`config.mk`:
```
export PLATFORM = asap7
export DESIGN_NAME = pov_frame_scheduler
export DESIGN_NICKNAME = d
export VERILOG_FILES = /design/src/rtl/pov_frame_scheduler.sv
export SDC_FILE = /design/constraint.sdc
export NUM_CORES = 1
export LEC_CHECK = 0
export BUFFER_PORTS_ARGS = -buffer_cell BUFx2_ASAP7_75t_R
export CELL_PAD_IN_SITES_DETAIL_PLACEMENT = 2
export CELL_PAD_IN_SITES_GLOBAL_PLACEMENT = 2
export CORE_UTILIZATION = 35
export CORNER = BC
export DETAILED_ROUTE_END_ITERATION = 8
export GPL_ROUTABILITY_DRIVEN = 0
export MAX_ROUTING_LAYER = M5
export PLACE_DENSITY = 0.79
export SYNTH_ARGS = -nofsm -noshare
export SYNTH_HDL_FRONTEND = slang
export SYNTH_SLANG_ARGS = --single-unit
```
`constraint.sdc`:
```
# times in ps, capacitances in fF
create_clock -name clk -period 290 [get_ports clk]
set_input_delay 29 -clock clk [delete_from_list [all_inputs] [get_ports clk]]
set_output_delay 29 -clock clk [all_outputs]
set_load 0.5 [all_outputs]
```
`src/rtl/pov_frame_scheduler.sv`:
```
// POV strip frame scheduler: launches one strip frame per new theta column and swaps banks at revolution wrap.
// Optional watchdog on the ACTIVE state is enabled with `define FRAME_TIMEOUT_EN.
module pov_frame_scheduler #(
  parameter int THETA_BITS     = 6,
  parameter int TEX_WIDTH      = 256,
  parameter int BANK_BITS      = 2,
  parameter int OVR_BITS       = 16,
  parameter int TIMEOUT_CYCLES = 2000000
) (
  input  logic                         clk,
  input  logic                         reset,
  input  logic [THETA_BITS-1:0]        theta,
  input  logic                         strip_done,
  input  logic                         cpu_bank_wr,
  input  logic [BANK_BITS-1:0]         cpu_bank_data,
  output logic                         strip_start,
  output logic [$clog2(TEX_WIDTH)-1:0] col,
  output logic [BANK_BITS-1:0]         bank,
  output logic                         busy,
  output logic                         rev_pulse,
  output logic [OVR_BITS-1:0]          overrun_cnt,
  output logic                         timeout_flag
);

  localparam int COL_W  = $clog2(TEX_WIDTH);
  localparam int PROD_W = THETA_BITS + COL_W + 1;

  typedef enum logic [1:0] {
    IDLE   = 2'd0,
    START  = 2'd1,
    ACTIVE = 2'd2
  } state_t;

  // Strip handshake: strip_start is a one-cycle request issued from START; the
  // strip controller answers with a one-cycle strip_done, honoured only in ACTIVE.
  state_t state_q, state_d;

  logic [THETA_BITS-1:0] last_theta_q, last_theta_d;
  logic                  pend_q, pend_d;
  logic [COL_W-1:0]      col_q, col_d;
  logic [BANK_BITS-1:0]  bank_q, bank_d;
  logic [BANK_BITS-1:0]  bank_pend_q, bank_pend_d;
  logic                  bank_pend_v_q, bank_pend_v_d;
  logic                  rev_pulse_q, rev_pulse_d;
  logic [OVR_BITS-1:0]   overrun_cnt_q, overrun_cnt_d;

  logic              change;
  logic              wrap;
  logic              launch;
  logic              timeout_hit;
  logic [PROD_W-1:0] col_prod;

  assign change   = (theta != last_theta_q);
  assign wrap     = change && (theta < last_theta_q);
  assign launch   = (state_q == IDLE) && pend_q;
  assign col_prod = PROD_W'(last_theta_q) * PROD_W'(TEX_WIDTH);

`ifdef FRAME_TIMEOUT_EN
  localparam int CNT_W = $clog2(TIMEOUT_CYCLES + 1);

  logic [CNT_W-1:0] tmo_cnt_q, tmo_cnt_d;
  logic             timeout_flag_q, timeout_flag_d;

  assign timeout_hit = (state_q == ACTIVE) && !strip_done &&
                       (tmo_cnt_q == CNT_W'(TIMEOUT_CYCLES - 1));

  always_comb begin
    tmo_cnt_d      = tmo_cnt_q;
    timeout_flag_d = timeout_flag_q;
    if (state_q == START) tmo_cnt_d = '0;
    else if (state_q == ACTIVE) tmo_cnt_d = tmo_cnt_q + 1'b1;
    if (timeout_hit) timeout_flag_d = 1'b1;
  end

  always_ff @(posedge clk) begin
    if (reset) begin
      tmo_cnt_q      <= '0;
      timeout_flag_q <= 1'b0;
    end else begin
      tmo_cnt_q      <= tmo_cnt_d;
      timeout_flag_q <= timeout_flag_d;
    end
  end

  assign timeout_flag = timeout_flag_q;
`else
  assign timeout_hit  = 1'b0;
  assign timeout_flag = 1'b0;
`endif

  // State register
  always_ff @(posedge clk) begin
    if (reset) state_q <= IDLE;
    else       state_q <= state_d;
  end

  // Next-state logic
  always_comb begin
    state_d = state_q;
    case (state_q)
      IDLE:    if (pend_q) state_d = START;
      START:   state_d = ACTIVE;
      ACTIVE:  if (strip_done || timeout_hit) state_d = IDLE;
      default: state_d = IDLE;
    endcase
  end

  // Moore outputs
  always_comb begin
    strip_start = 1'b0;
    busy        = 1'b0;
    case (state_q)
      START:   begin strip_start = 1'b1; busy = 1'b1; end
      ACTIVE:  busy = 1'b1;
      default: ;
    endcase
  end

  // Datapath: theta change tracking, column latch, overrun counting, bank staging
  always_comb begin
    last_theta_d  = last_theta_q;
    pend_d        = pend_q;
    col_d         = col_q;
    bank_d        = bank_q;
    bank_pend_d   = bank_pend_q;
    bank_pend_v_d = bank_pend_v_q;
    overrun_cnt_d = overrun_cnt_q;
    rev_pulse_d   = wrap;

    if (launch) begin
      col_d  = COL_W'(col_prod >> THETA_BITS);
      pend_d = 1'b0;
    end

    // A change overrides the launch clear so the new column gets its own frame.
    if (change) begin
      last_theta_d = theta;
      pend_d       = 1'b1;
      if (pend_q && (state_q != IDLE) && (overrun_cnt_q != {OVR_BITS{1'b1}}))
        overrun_cnt_d = overrun_cnt_q + 1'b1;
    end

    if (cpu_bank_wr) begin
      bank_pend_d   = cpu_bank_data;
      bank_pend_v_d = 1'b1;
    end

    if (wrap && (bank_pend_v_q || cpu_bank_wr)) begin
      bank_d        = cpu_bank_wr ? cpu_bank_data : bank_pend_q;
      bank_pend_v_d = 1'b0;
    end
  end

  always_ff @(posedge clk) begin
    if (reset) begin
      last_theta_q  <= '0;
      pend_q        <= 1'b1;
      col_q         <= '0;
      bank_q        <= '0;
      bank_pend_q   <= '0;
      bank_pend_v_q <= 1'b0;
      rev_pulse_q   <= 1'b0;
      overrun_cnt_q <= '0;
    end else begin
      last_theta_q  <= last_theta_d;
      pend_q        <= pend_d;
      col_q         <= col_d;
      bank_q        <= bank_d;
      bank_pend_q   <= bank_pend_d;
      bank_pend_v_q <= bank_pend_v_d;
      rev_pulse_q   <= rev_pulse_d;
      overrun_cnt_q <= overrun_cnt_d;
    end
  end

  assign col         = col_q;
  assign bank        = bank_q;
  assign rev_pulse   = rev_pulse_q;
  assign overrun_cnt = overrun_cnt_q;

endmodule
```
Word level (Yosys, flattened, before mapping):

Cells that the tools add are included.

* register bits after elaboration: 37
* bits in latches: 0
* RAM bits: 0
* memory bits (read-only): 0
* input port bits: 12
* output and inout bits: 30
* word-level logic and storage cells: 36
* memories kept: 0

* add/sub/neg operators: 1
* multiply operators: 0
* div/mod/pow operators: 0
* magnitude comparators: 1
* equal/unequal tests: 6
* shifts and indexed selects: 0
* multiplexer cells: 6
* bitwise operators: 0
* reductions and logical operators: 13

Operator list (count)
* adder 16 x 1 -> 16 bit, second input constant: 1
* inequality test 16 bit, second input constant: 1
* less-than comparator 6 bit: 1
* two-way mux 2 bit: 3
* inequality test 6 bit: 1
* one-hot mux 2 bit (3 select lines): 1
* OR reduction 2 bit: 3
* logical AND 1 bit: 5
* inequality test 2 bit, second input constant: 2
* AND reduction 2 bit: 2
* equality test 2 x 1 -> 1 bit, second input constant: 1
* equality test 2 bit, second input constant: 1
* logical NOT 2 bit: 1
* two-way mux 1 bit: 2
* nonzero test 2 bit: 1
* logical OR 1 bit: 1

Logic depth before layout (Yosys ltp):

Gate-level depths: netlist of the first run.

* word-level depth: 4
* depth in mapped cells: 7
* depth with buffers taken out: 5

Worst setup path before layout of the first run:

OpenSTA, ideal clock, no wires.

* kind: reg-to-reg
* from: reg last_theta_q[3]
* to: reg overrun_cnt_q[4], in the netlist overrun_cnt[4]
* setup time: 15.2 ps
* arrival: 202.3 ps
* data required time: 274.8 ps
* setup slack: 72.5 ps
* cell stages (with the launch flop): 8
* path buffers: 2
* clock period less this slack: 217.5 ps
* cells stage by stage: DFFHQNx1 -> XNOR2x2 -> OR5x1 -> OA211x2 -> BUFx6f -> BUFx12f -> NAND2x1 -> AND3x2

* longest elaborated chain between the ends: 2

RTL lines
* start, declared: line 38 `logic [THETA_BITS-1:0] last_theta_q, last_theta_d;`
* start signal, assigned: line 165 `last_theta_q <= last_theta_d;`
* inequality test 6 bit: line 53 `assign change = (theta != last_theta_q);`
* AND reduction 2 bit (no line)
* end signal, assigned: line 172 `overrun_cnt_q <= overrun_cnt_d;`
* end, declared: line 45 `logic [OVR_BITS-1:0] overrun_cnt_q, overrun_cnt_d;`

No other way between the ends.
A chain may end at the register's enable or synchronous reset.

Worst setup path in the final report of the first run:

* from: reg overrun_cnt_q[3], in the netlist overrun_cnt[3]
* to: reg overrun_cnt_q[4], in the netlist overrun_cnt[4]

* longest elaborated chain between the ends: 3
* elaborated cells on any way between the ends: 4
* classes of those cells: add/sub: 1; eq/ne: 1; reduce/logical: 2

RTL lines
* parallel branches: the longest is 3 deep, another holds adder 16 x 1 -> 16 bit

Parallel ways; which one is timed is not known.

==> results of run 1 <==
## where the power goes
group	switching (mW)	internal (mW)
registers	0.00825	0.206
clock network	0.0669	0.0379
logic	0.0374	0.0402
total	0.113	0.284
## worst reg2reg max path, stage delays in order (launching register included)
cell,delay (ps)
DFFHQNx1,51
OR5x1,44
OR4x1,28
OA211x2,49
NAND2x1,25
AND3x2,23
## metrics by stage
| stage | instance area [um2] | worst slack (ps) |
|---|---|---|
| 6_report | 30.3 | 63.2 |
| 5_1_grt | 30.3 | 56.3 |
| 4_1_cts | 30.3 | 63.2 |
| 3_5_place_dp | 29.6 | 62.8 |
| 3_3_place_gp | 29.6 | 64.0 |
| 2_1_floorplan | 26.0 | 72.5 |
## cell usage in the layout (no fill, tap or decap), drive strengths merged, types with 10 or more instances in the layout
cell	count
DFFHQN	37
BUF	46
OA211	10
AND2	15
AND3	10
NAND2	10
NOR2	11
AO21	12
INV	35
## layer usage
layer | global-route usage (%) | wire [um] | vias to the layer above
M6 | - | 0 | 0
M5 | 3.02 | 28 | 0
M2 | 12.1 | 212 | 887
M1 | - | - | 729
M3 | 11.0 | 221 | 58
M4 | 1.34 | 16 | 31
M7 | - | 0 | -
## final cells by class
cell class	count	area [um2]	share of cell area [%]
clock buffer	7	0.554	1.83
clock inverter	1	0.0729	0.241
inverter	34	1.49	4.91
multi-input combinational	117	12.6	41.5
sequential	37	10.8	35.6
tap	62	1.81	5.97
tie	3	0.131	0.434
timing repair buffer	39	2.86	9.44
## registers in the layout, summed over array words and instances, names as in the netlist
name / count
rev_pulse: 1
bank_pend_q: 2
state_q: 2
last_theta_q: 6
bank_pend_v_q: 1
overrun_cnt: 16
pend_q: 1
bank: 2
col: 6
## logic make-up (layout without fill, tap and decap cells)
family,count (synthesis),in the layout,synth area share [%]
adders and majority gates,1,1,0.507
xor gates and xnor gates,6,6,3.72
DFF,37,37,41.7
buffers and inverters,44,81,9.58
AOI/OAI and AO/OA,43,43,19.4
and+or+nand+nor,67,67,24.9
other,1,3,0.169
## worst min-delay path by stage
stage | endpoint | slack, ps | cells past startpoint | start
floorplan | last_theta_q[0] | 32 | 1 | theta[0]
global placement | overrun_cnt[5] | 39 | 1 | overrun_cnt[5]
detailed placement | overrun_cnt[5] | 39 | 1 | overrun_cnt[5]
CTS | last_theta_q[4] | 3 | 2 | theta[4]
global route | last_theta_q[4] | 2 | 2 | theta[4]
finish | last_theta_q[2] | 4 | 2 | theta[2]
==> impl_results.md, run 1 <==
* Syn avg cell area at 0.130 um2
* Pwr per Cell Area at 13100 nW/um2
* Layout Cells excl Fill at 300
* Slew at the pin closest to its max-slew limit at 80.9 ps
* Outcome: finished clean
* Synth Register Bits at 37
* Setup crit start: overrun_cnt[3]
* Reg2Reg Depth at 5
* Post-synth top cells: DFFHQNx1 (37), INVx1 (34), AND2x2 (15), AO21x1 (12), NOR2x1 (11)
* Total number of vias at 1705
* Global-route wire length before repair at 816 um
* Cts hold-fix bufs at 0
* Largest net degree at the start of global routing at 20
* Buf/Inv on CP at 0
* Crit-path max cell delay at 51 ps
* LEAKAGE at 17.7 nW
* Final #Nets at 249
* DR vias/cell at 5.68
* Worst-path clk slew at 27 ps
* Hold crit path type: input port to flip-flop
* Mapped Cells at 199
* DP Cell Count at 292
* Vias in the first global route at 1860
* Ordered list of cells on the worst path: OR5x1, OR4x1, OA211x2, NAND2x1, AND3x2
* Post-cts gate resize count at 0
* Final slew viol count at 0
* Clock latency on the worst-skew pair at 39 ps
* Fin. Hold Viols at 0
* Layout area overhead at 17.0%
* Fin Hold WS at 3.64 ps
* RSZ-0062 raised after global routing: no
* Number of antenna-violating nets in the routed design at 0
* DR WL/cell at 1.59 um
* Crit path arrival time at 258 ps
* Row Count at 31
* Sequential fraction of the synthesis area at 41.7%
* Worst R2R Setup Slack at 63 ps
* Req. time, crit path at 321 ps
* CTS tree: built
* Total GRT Usage at 7.32%
* Period minus WS final at 227 ps
* Detailed Route WL at 478 um
* Overflow after GRT at 0
* Die area at 112 um2
* Synth area leaders: DFFHQNx1 (42%), INVx1 (5.7%), AND2x2 (5.1%)
* Critical Path End: overrun_cnt[4]
* Final setup TNS at 0 ps
* Pre-antenna DRT Iters at 3
* Chip Width at 10.6 um
* Top cell type's share of synthesized area at 41.7%
* IO Port Bufs at 38
* Diode count at 0
* Fmax at 4410 MHz
* Core ar. at 71.4 um2
* Final core occ at 42.4%
* CTS H-tree depth at 2
* Share of post-route cells with drive strength above 1 at 39.9%
* Top-count cell post-synth: DFFHQNx1
* Critical Path Start Type: flip-flop
* Setup bufs post-CTS at 0
* Num ports at 42
* Max Root-Sink Buffers at 2
* Clk_skew at 3.95 ps
* Unique masters post-synth at 31
* Cell family with most CP delay: simple AND/OR/NAND/NOR gates
* Die Y at 10.6 um
* DR DRC count at 0
* Max-Cap Viols at 0
* Slowest CP cell: DFFHQNx1
* Post-synth ARST share at 0%
* Crit Path Class: flip-flop to flip-flop
* CP endpoint kind: flip-flop
* Syn. warnings at 1
* Initial Util at 36.2%
* Synthesized area at 25.9 um2
* 1st-iter DRT viols at 29
* Pwr Total at 0.396 mW
* R2r endpoint: overrun_cnt[4]
* Final HPWL DP at 376 um
* Worst VDD drop at 1940 uV
* Synth Flop Type: DFFHQNx1
* Crit Path Max Fanout at 16
* Fill count at 464
* Slew margin rel. at 74.7%
* CTS Root Cell: BUFx2
* Final setup violation count at 0
* Critical Path Stages at 5
* Cts bufs inserted at 5
* CTS sink count at 37
* Worst R2R Start: overrun_cnt[3]
* Synth area leader: DFFHQNx1
* Final cycle utilization of the critical path at 78.2%
(Power assumes the default switching activity.)
==> run 2: changes to the inputs <==
==> constraint.sdc (replaced) <==
# times in ps, capacitances in fF
create_clock -name clk -period 210 [get_ports clk]
set_input_delay 21 -clock clk [delete_from_list [all_inputs] [get_ports clk]]
set_output_delay 21 -clock clk [all_outputs]
set_load 0.5 [all_outputs]
==> impl_results.md, run 2 (same netlist as run 1, synthesis figures left out) <==
* Share of post-route cells with drive strength above 1 at 48.0% (was 39.9%)
* Global-route wire length before repair at 908 um (was 816 um)
* Final HPWL DP at 423 um (was 376 um)
* IO Port Bufs at 38 (unchanged)
* 1st-iter DRT viols at 35 (was 29)
* Slew margin rel. at 74.2% (was 74.7%)
* Chip Width at 10.6 um (unchanged)
* Pre-antenna DRT Iters at 3 (unchanged)
* Critical Path Start Type: flip-flop (unchanged)
* CTS Root Cell: BUFx2 (unchanged)
* Period minus WS final at 199 ps (was 227 ps)
* Crit path arrival time at 230 ps (was 258 ps)
* Hold Crit Depth at 3 (was 2)
* DR WL/cell at 1.70 um (was 1.59 um)
* Post-cts gate resize count at 0 (unchanged)
* DR DRC count at 0 (unchanged)
* Number of antenna-violating nets in the routed design at 0 (unchanged)
* Hold crit path type: input port to flip-flop (unchanged)
* Cts bufs inserted at 5 (unchanged)
* Commonest cells after routing, fill and taps aside: BUFx2 (49), DFFHQNx1 (37), INVx1 (34) (was BUFx2 (44), DFFHQNx1 (37), INVx1 (34))
* CTS sink count at 37 (unchanged)
* Final cycle utilization of the critical path at 94.6% (was 78.2%)
* Die Y at 10.6 um (unchanged)
* Layout area overhead at 30.6% (was 17.0%)
* Crit Path Max Fanout at 7 (was 16)
* Final slew viol count at 0 (unchanged)
* Row Count at 31 (unchanged)
* CTS tree: built (unchanged)
* Outcome: finished clean (unchanged)
* CP endpoint kind: flip-flop (unchanged)
* Initial Util at 36.2% (unchanged)
* Largest net degree at the start of global routing at 17 (was 20)
* LEAKAGE at 22.2 nW (was 17.7 nW)
* CTS H-tree depth at 2 (unchanged)
* Worst VDD drop at 4170 uV (was 1940 uV)
* Detailed Route WL at 573 um (was 478 um)
* Final setup violation count at 0 (unchanged)
* Total number of vias at 1971 (was 1705)
* Pwr Total at 0.631 mW (was 0.396 mW)
* Pwr per Cell Area at 18700 nW/um2 (was 13100 nW/um2)
* Clk_skew at 4.05 ps (was 3.95 ps)
* Commonest non-fill, non-tap cell in the layout: BUFx2 (unchanged)
* Max FFs per register at 16 (unchanged)
* Max-Cap Viols at 0 (unchanged)
* Clock latency on the worst-skew pair at 40 ps (was 39 ps)
* Fmax at 5030 MHz (was 4410 MHz)
* Crit Path Class: flip-flop to flip-flop (unchanged)
* Overflow after GRT at 0 (unchanged)
* Vias in the first global route at 2003 (was 1860)
* Slew at the pin closest to its max-slew limit at 82.6 ps (was 80.9 ps)
* Num ports at 42 (unchanged)
* RSZ-0062 raised after global routing: no (unchanged)
* DR vias/cell at 5.85 (was 5.68)
* Max Root-Sink Buffers at 2 (unchanged)
* Diode count at 0 (unchanged)
* Total GRT Usage at 8.25% (was 7.32%)
* Final setup TNS at 0 ps (unchanged)
* Final #Nets at 286 (was 249)
* Core ar. at 71.4 um2 (unchanged)
* Die area at 112 um2 (unchanged)
* Reg2Reg Depth at 5 (unchanged)
* Fin. Hold Viols at 0 (unchanged)
* Worst-path clk slew at 29 ps (was 27 ps)
* Req. time, crit path at 242 ps (was 321 ps)
==> run 2: changes by cell type in the layout (fill, tap and decap cells not counted), sizes merged <==
cell   change
BUF       +36
OA211      +1
==> run 2: stage by stage <==
step | area, um2 | setup slack (ps) | cells | hold WS, ps | utilization, %
finish | 33.8 | 11.3 | 337 | 5.26 | 47.3
global route | 33.8 | 5.25 | 337 | 5.03 | 47.3
CTS | 33.6 | 2.42 | 335 | 5.05 | 47.1
detailed placement | 32.2 | 1.94 | 321 | 39.8 | 45.1
global placement | 32.2 | 5.46 | 321 | 39.7 | 45.1
floorplan | 26.0 | -6.11 | 201 | 24.0 | -
==> run 2: final cells by class <==
| class | count | area (um2) |
|---|---|---|
| Tap cell | 62 | 1.81 |
| Sequential cell | 37 | 10.8 |
| Multi-Input combinational cell | 118 | 12.7 |
| Tie cell | 3 | 0.131 |
| Fill cell | 497 | 37.6 |
| Clock buffer | 7 | 0.919 |
| Inverter | 34 | 1.49 |
| Clock inverter | 1 | 0.0729 |
| Timing Repair Buffer | 75 | 5.92 |
==> run 2: what timing repair did <==
item,in CTS,in global routing
hold buffers,6,0
setup endpoints to repair,0,5
hold endpoints to repair,8,0
setup buffers,0,1
==> run 2: worst paths after layout <==
| path | start | to | slack [ps] |
|---|---|---|---|
| setup / recovery | last_theta_q[2] | overrun_cnt[4] | 11 |
| hold / removal | cpu_bank_data[1] | bank_pend_q[1] | 5 |
| setup reg to reg | last_theta_q[2] | overrun_cnt[4] | 11 |
| hold reg to reg | overrun_cnt[15] | overrun_cnt[15] | 48 |
==> run 2: per-layer routing <==
layer | vias to the layer above | track usage (%) | routed length [um]
M7 | - | - | 0
M6 | 0 | - | 0
M5 | 0 | 3.13 | 30
M4 | 29 | 1.60 | 26
M3 | 72 | 12.7 | 275
M2 | 1064 | 13.5 | 240
M1 | 806 | - | -
==> run 2: power breakdown <==
group / internal, mW / switching [mW] / leakage, nW
clock: 0.110 / 0.0984 / 0.810
combinational: 0.0705 / 0.0611 / 15.4
sequential: 0.284 / 0.00766 / 5.97
total: 0.464 / 0.167 / 22.2
==> run 2: worst max-delay path: stages (launching register included) <==
cell      delay [ps]
DFFHQNx1          45
XNOR2x2           28
OR5x1             38
OA211x2           38
NAND2x1           18
AND3x2            22
==> run 3: changes to the inputs <==
--- a/config.mk
+++ b/config.mk
@@ -5,6 +5,7 @@
 export SDC_FILE = /design/constraint.sdc
 export NUM_CORES = 1
 export LEC_CHECK = 0
+export ABC_AREA = 1
 export BUFFER_PORTS_ARGS = -buffer_cell BUFx2_ASAP7_75t_R
 export CELL_PAD_IN_SITES_DETAIL_PLACEMENT = 2
 export CELL_PAD_IN_SITES_GLOBAL_PLACEMENT = 2
==> impl_results.md, run 3 <==
* CTS tree: built (unchanged)
* CP endpoint kind: flip-flop (unchanged)
* Final cycle utilization of the critical path at 92.6% (was 94.6%)
* Hold Crit Depth at 4 (was 3)
* IO Port Bufs at 38 (unchanged)
* Pwr per Cell Area at 17500 nW/um2 (was 18700 nW/um2)
* Mapped Cells at 238 (was 199)
* Crit path arrival time at 225 ps (was 230 ps)
* Hold crit path type: input port to flip-flop (unchanged)
* RSZ-0062 raised after global routing: no (unchanged)
* CTS Root Cell: BUFx2 (unchanged)
* Period minus WS final at 194 ps (was 199 ps)
* Pre-antenna DRT Iters at 2 (was 3)
* DR WL/cell at 1.52 um (was 1.70 um)
* Row Count at 33 (was 31)
* DR DRC count at 0 (unchanged)
* Sequential fraction of the synthesis area at 37.0% (was 41.7%)
* Layout area overhead at 21.8% (was 30.6%)
* Top-count cell post-synth: INVx1 (was DFFHQNx1)
* Number of antenna-violating nets in the routed design at 0 (unchanged)
* Commonest non-fill, non-tap cell in the layout: BUFx2 (unchanged)
* Clock latency on the worst-skew pair at 40 ps (about the same)
* Synthesized area at 29.1 um2 (was 25.9 um2)
* Num ports at 42 (unchanged)
* Final #Nets at 306 (was 286)
* Worst VDD drop at 3790 uV (was 4170 uV)
* Crit Path Max Fanout at 13 (was 7)
* Max Root-Sink Buffers at 2 (unchanged)
* Critical Path Start Type: flip-flop (unchanged)
* Overflow after GRT at 0 (unchanged)
* Synth area leader: DFFHQNx1 (unchanged)
* Fill count at 554 (was 497)
* Vias in the first global route at 2072 (was 2003)
* Final HPWL DP at 434 um (was 423 um)
* Post-synth top cells: INVx1 (41), DFFHQNx1 (37), NAND2x1 (32), NOR2x1 (25), AOI21x1 (15) (was DFFHQNx1 (37), INVx1 (34), AND2x2 (15), AO21x1 (12), NOR2x1 (11))
* Top cell type's share of synthesized area at 37.0% (was 41.7%)
* Clk_skew at 4.53 ps (was 4.05 ps)
* Worst R2R Setup Slack at 16 ps (was 11 ps)
* Slew at the pin closest to its max-slew limit at 51.9 ps (was 82.6 ps)
* Post-synth ARST share at 0% (unchanged)
* Chip Width at 11.1 um (was 10.6 um)
* Reg2Reg Depth at 9 (was 5)
* Share of post-route cells with drive strength above 1 at 38.1% (was 48.0%)
* Fin. Hold Viols at 0 (unchanged)
* 1st-iter DRT viols at 10 (was 35)
* DR vias/cell at 5.39 (was 5.85)
* Crit Path Class: flip-flop to flip-flop (unchanged)
* LEAKAGE at 21.3 nW (was 22.2 nW)
* Unique masters post-synth at 23 (was 31)
* Global-route wire length before repair at 935 um (was 908 um)
* Worst-path clk slew at 27 ps (was 29 ps)
* Worst R2R Start: overrun_cnt[4] (was last_theta_q[2])
* Fmax at 5140 MHz (was 5030 MHz)
* CTS H-tree depth at 2 (unchanged)
* Slew margin rel. at 83.8% (was 74.2%)
* Final setup violation count at 0 (unchanged)
* Syn. warnings at 1 (unchanged)
* Syn avg cell area at 0.122 um2 (was 0.130 um2)
* Die Y at 11.1 um (was 10.6 um)
* Outcome: finished clean (unchanged)
* Total GRT Usage at 7.55% (was 8.25%)
* Core ar. at 80.8 um2 (was 71.4 um2)
* CTS sink count at 37 (unchanged)
* Final setup TNS at 0 ps (unchanged)
* Final slew viol count at 0 (unchanged)
* Req. time, crit path at 240 ps (was 242 ps)
* Critical Path End: overrun_cnt[5] (was overrun_cnt[4])
* Diode count at 0 (unchanged)
* Die area at 124 um2 (was 112 um2)
* Synth area leaders: DFFHQNx1 (37%), NAND2x1 (9.6%), NOR2x1 (7.5%) (was DFFHQNx1 (42%), INVx1 (5.7%), AND2x2 (5.1%))
* R2r endpoint: overrun_cnt[5] (was overrun_cnt[4])
* Total number of vias at 1942 (was 1971)
* Final core occ at 43.9% (was 47.3%)
* Largest net degree at the start of global routing at 18 (was 17)
* Initial Util at 36.1% (was 36.2%)
* Max-Cap Viols at 0 (unchanged)
* Cts bufs inserted at 5 (unchanged)
* Detailed Route WL at 546 um (was 573 um)
* Synth Flop Type: DFFHQNx1 (unchanged)
* Setup crit start: overrun_cnt[4] (was last_theta_q[2])
* Max FFs per register at 16 (unchanged)
* Synth Register Bits at 37 (unchanged)
* Commonest cells after routing, fill and taps aside: BUFx2 (50), INVx1 (41), DFFHQNx1 (37) (was BUFx2 (49), DFFHQNx1 (37), INVx1 (34))
==> run 3: worst max-delay path, stage by stage (launching register included) <==
cell	delay [ps]
DFFHQNx1	47
NOR2x1	18
NAND2x2	18
NOR3x2	21
NAND2x2	17
NOR2x2	10
AOI21x1	11
BUFx6f	19
NAND2x1	10
AOI21x1	9
==> run 3: metal layers <==
metal | up-vias | wire [um] | global-route usage (%)
M2 | 1028 | 235 | 12.5
M1 | 828 | - | -
M3 | 57 | 260 | 11.6
M4 | 29 | 26 | 1.89
M5 | 0 | 23 | 2.17
M6 | 0 | 0 | -
M7 | - | 0 | -
==> run 3: logic make-up (layout without fill, tap and decap cells) <==
family | count (synthesis) | count (layout) | synth area share, %
compound gates | 49 | 49 | 18.4
xor+xnor | 12 | 12 | 6.60
fa+ha+maj | 2 | 2 | 0.900
buf+inv | 54 | 108 | 9.75
flops | 37 | 37 | 37.0
other cells | 1 | 3 | 0.150
simple gates | 83 | 83 | 27.2
==> run 3: area by class of cell <==
type,count,area [um2],area share [%]
Multi-Input combinational cell,146,15.5,43.8
Tap cell,66,1.92,5.42
Sequential cell,37,10.8,30.4
Clock buffer,6,0.598,1.68
Tie cell,3,0.131,0.370
Timing Repair Buffer,56,4.42,12.4
Inverter,45,2.03,5.71
Clock inverter,1,0.0729,0.205
==> run 3: through the flow <==
stage	instances	hold WS [ps]	area (um2)	setup slack (ps)	total power, mW
after floorplan	240	17.4	29.2	7.56	0.432
after global placement	344	36.3	34.1	12.2	0.469
after detailed placement	344	36.4	34.1	6.99	0.471
after CTS	358	5.06	35.3	8.11	0.625
after global routing	360	4.28	35.5	6.31	0.641
final	360	5.25	35.5	15.5	0.620
==> run 3: what timing repair did <==
action,4_1_cts,5_1_grt
resized for setup,0,1
endpoints found under the hold margin,7,0
setup endpoints to repair,0,7
setup buffers,0,2
hold buffers,7,0
==> run 3: power by group <==
part | total [mW] | internal [mW] | switching [mW]
Clock | 0.159 | 0.0671 | 0.0921
Sequential | 0.300 | 0.288 | 0.0122
Combinational | 0.161 | 0.0760 | 0.0846
Total | 0.620 | 0.431 | 0.189
==> run 3: worst min-delay path by stage <==
stage	startpoint	end
floorplan	reset	last_theta_q[0]
global placement	col[4]	col[4]
detailed placement	col[6]	col[6]
CTS	theta[2]	last_theta_q[2]
global route	strip_done	state_q[1]
finish	strip_done	state_q[1]
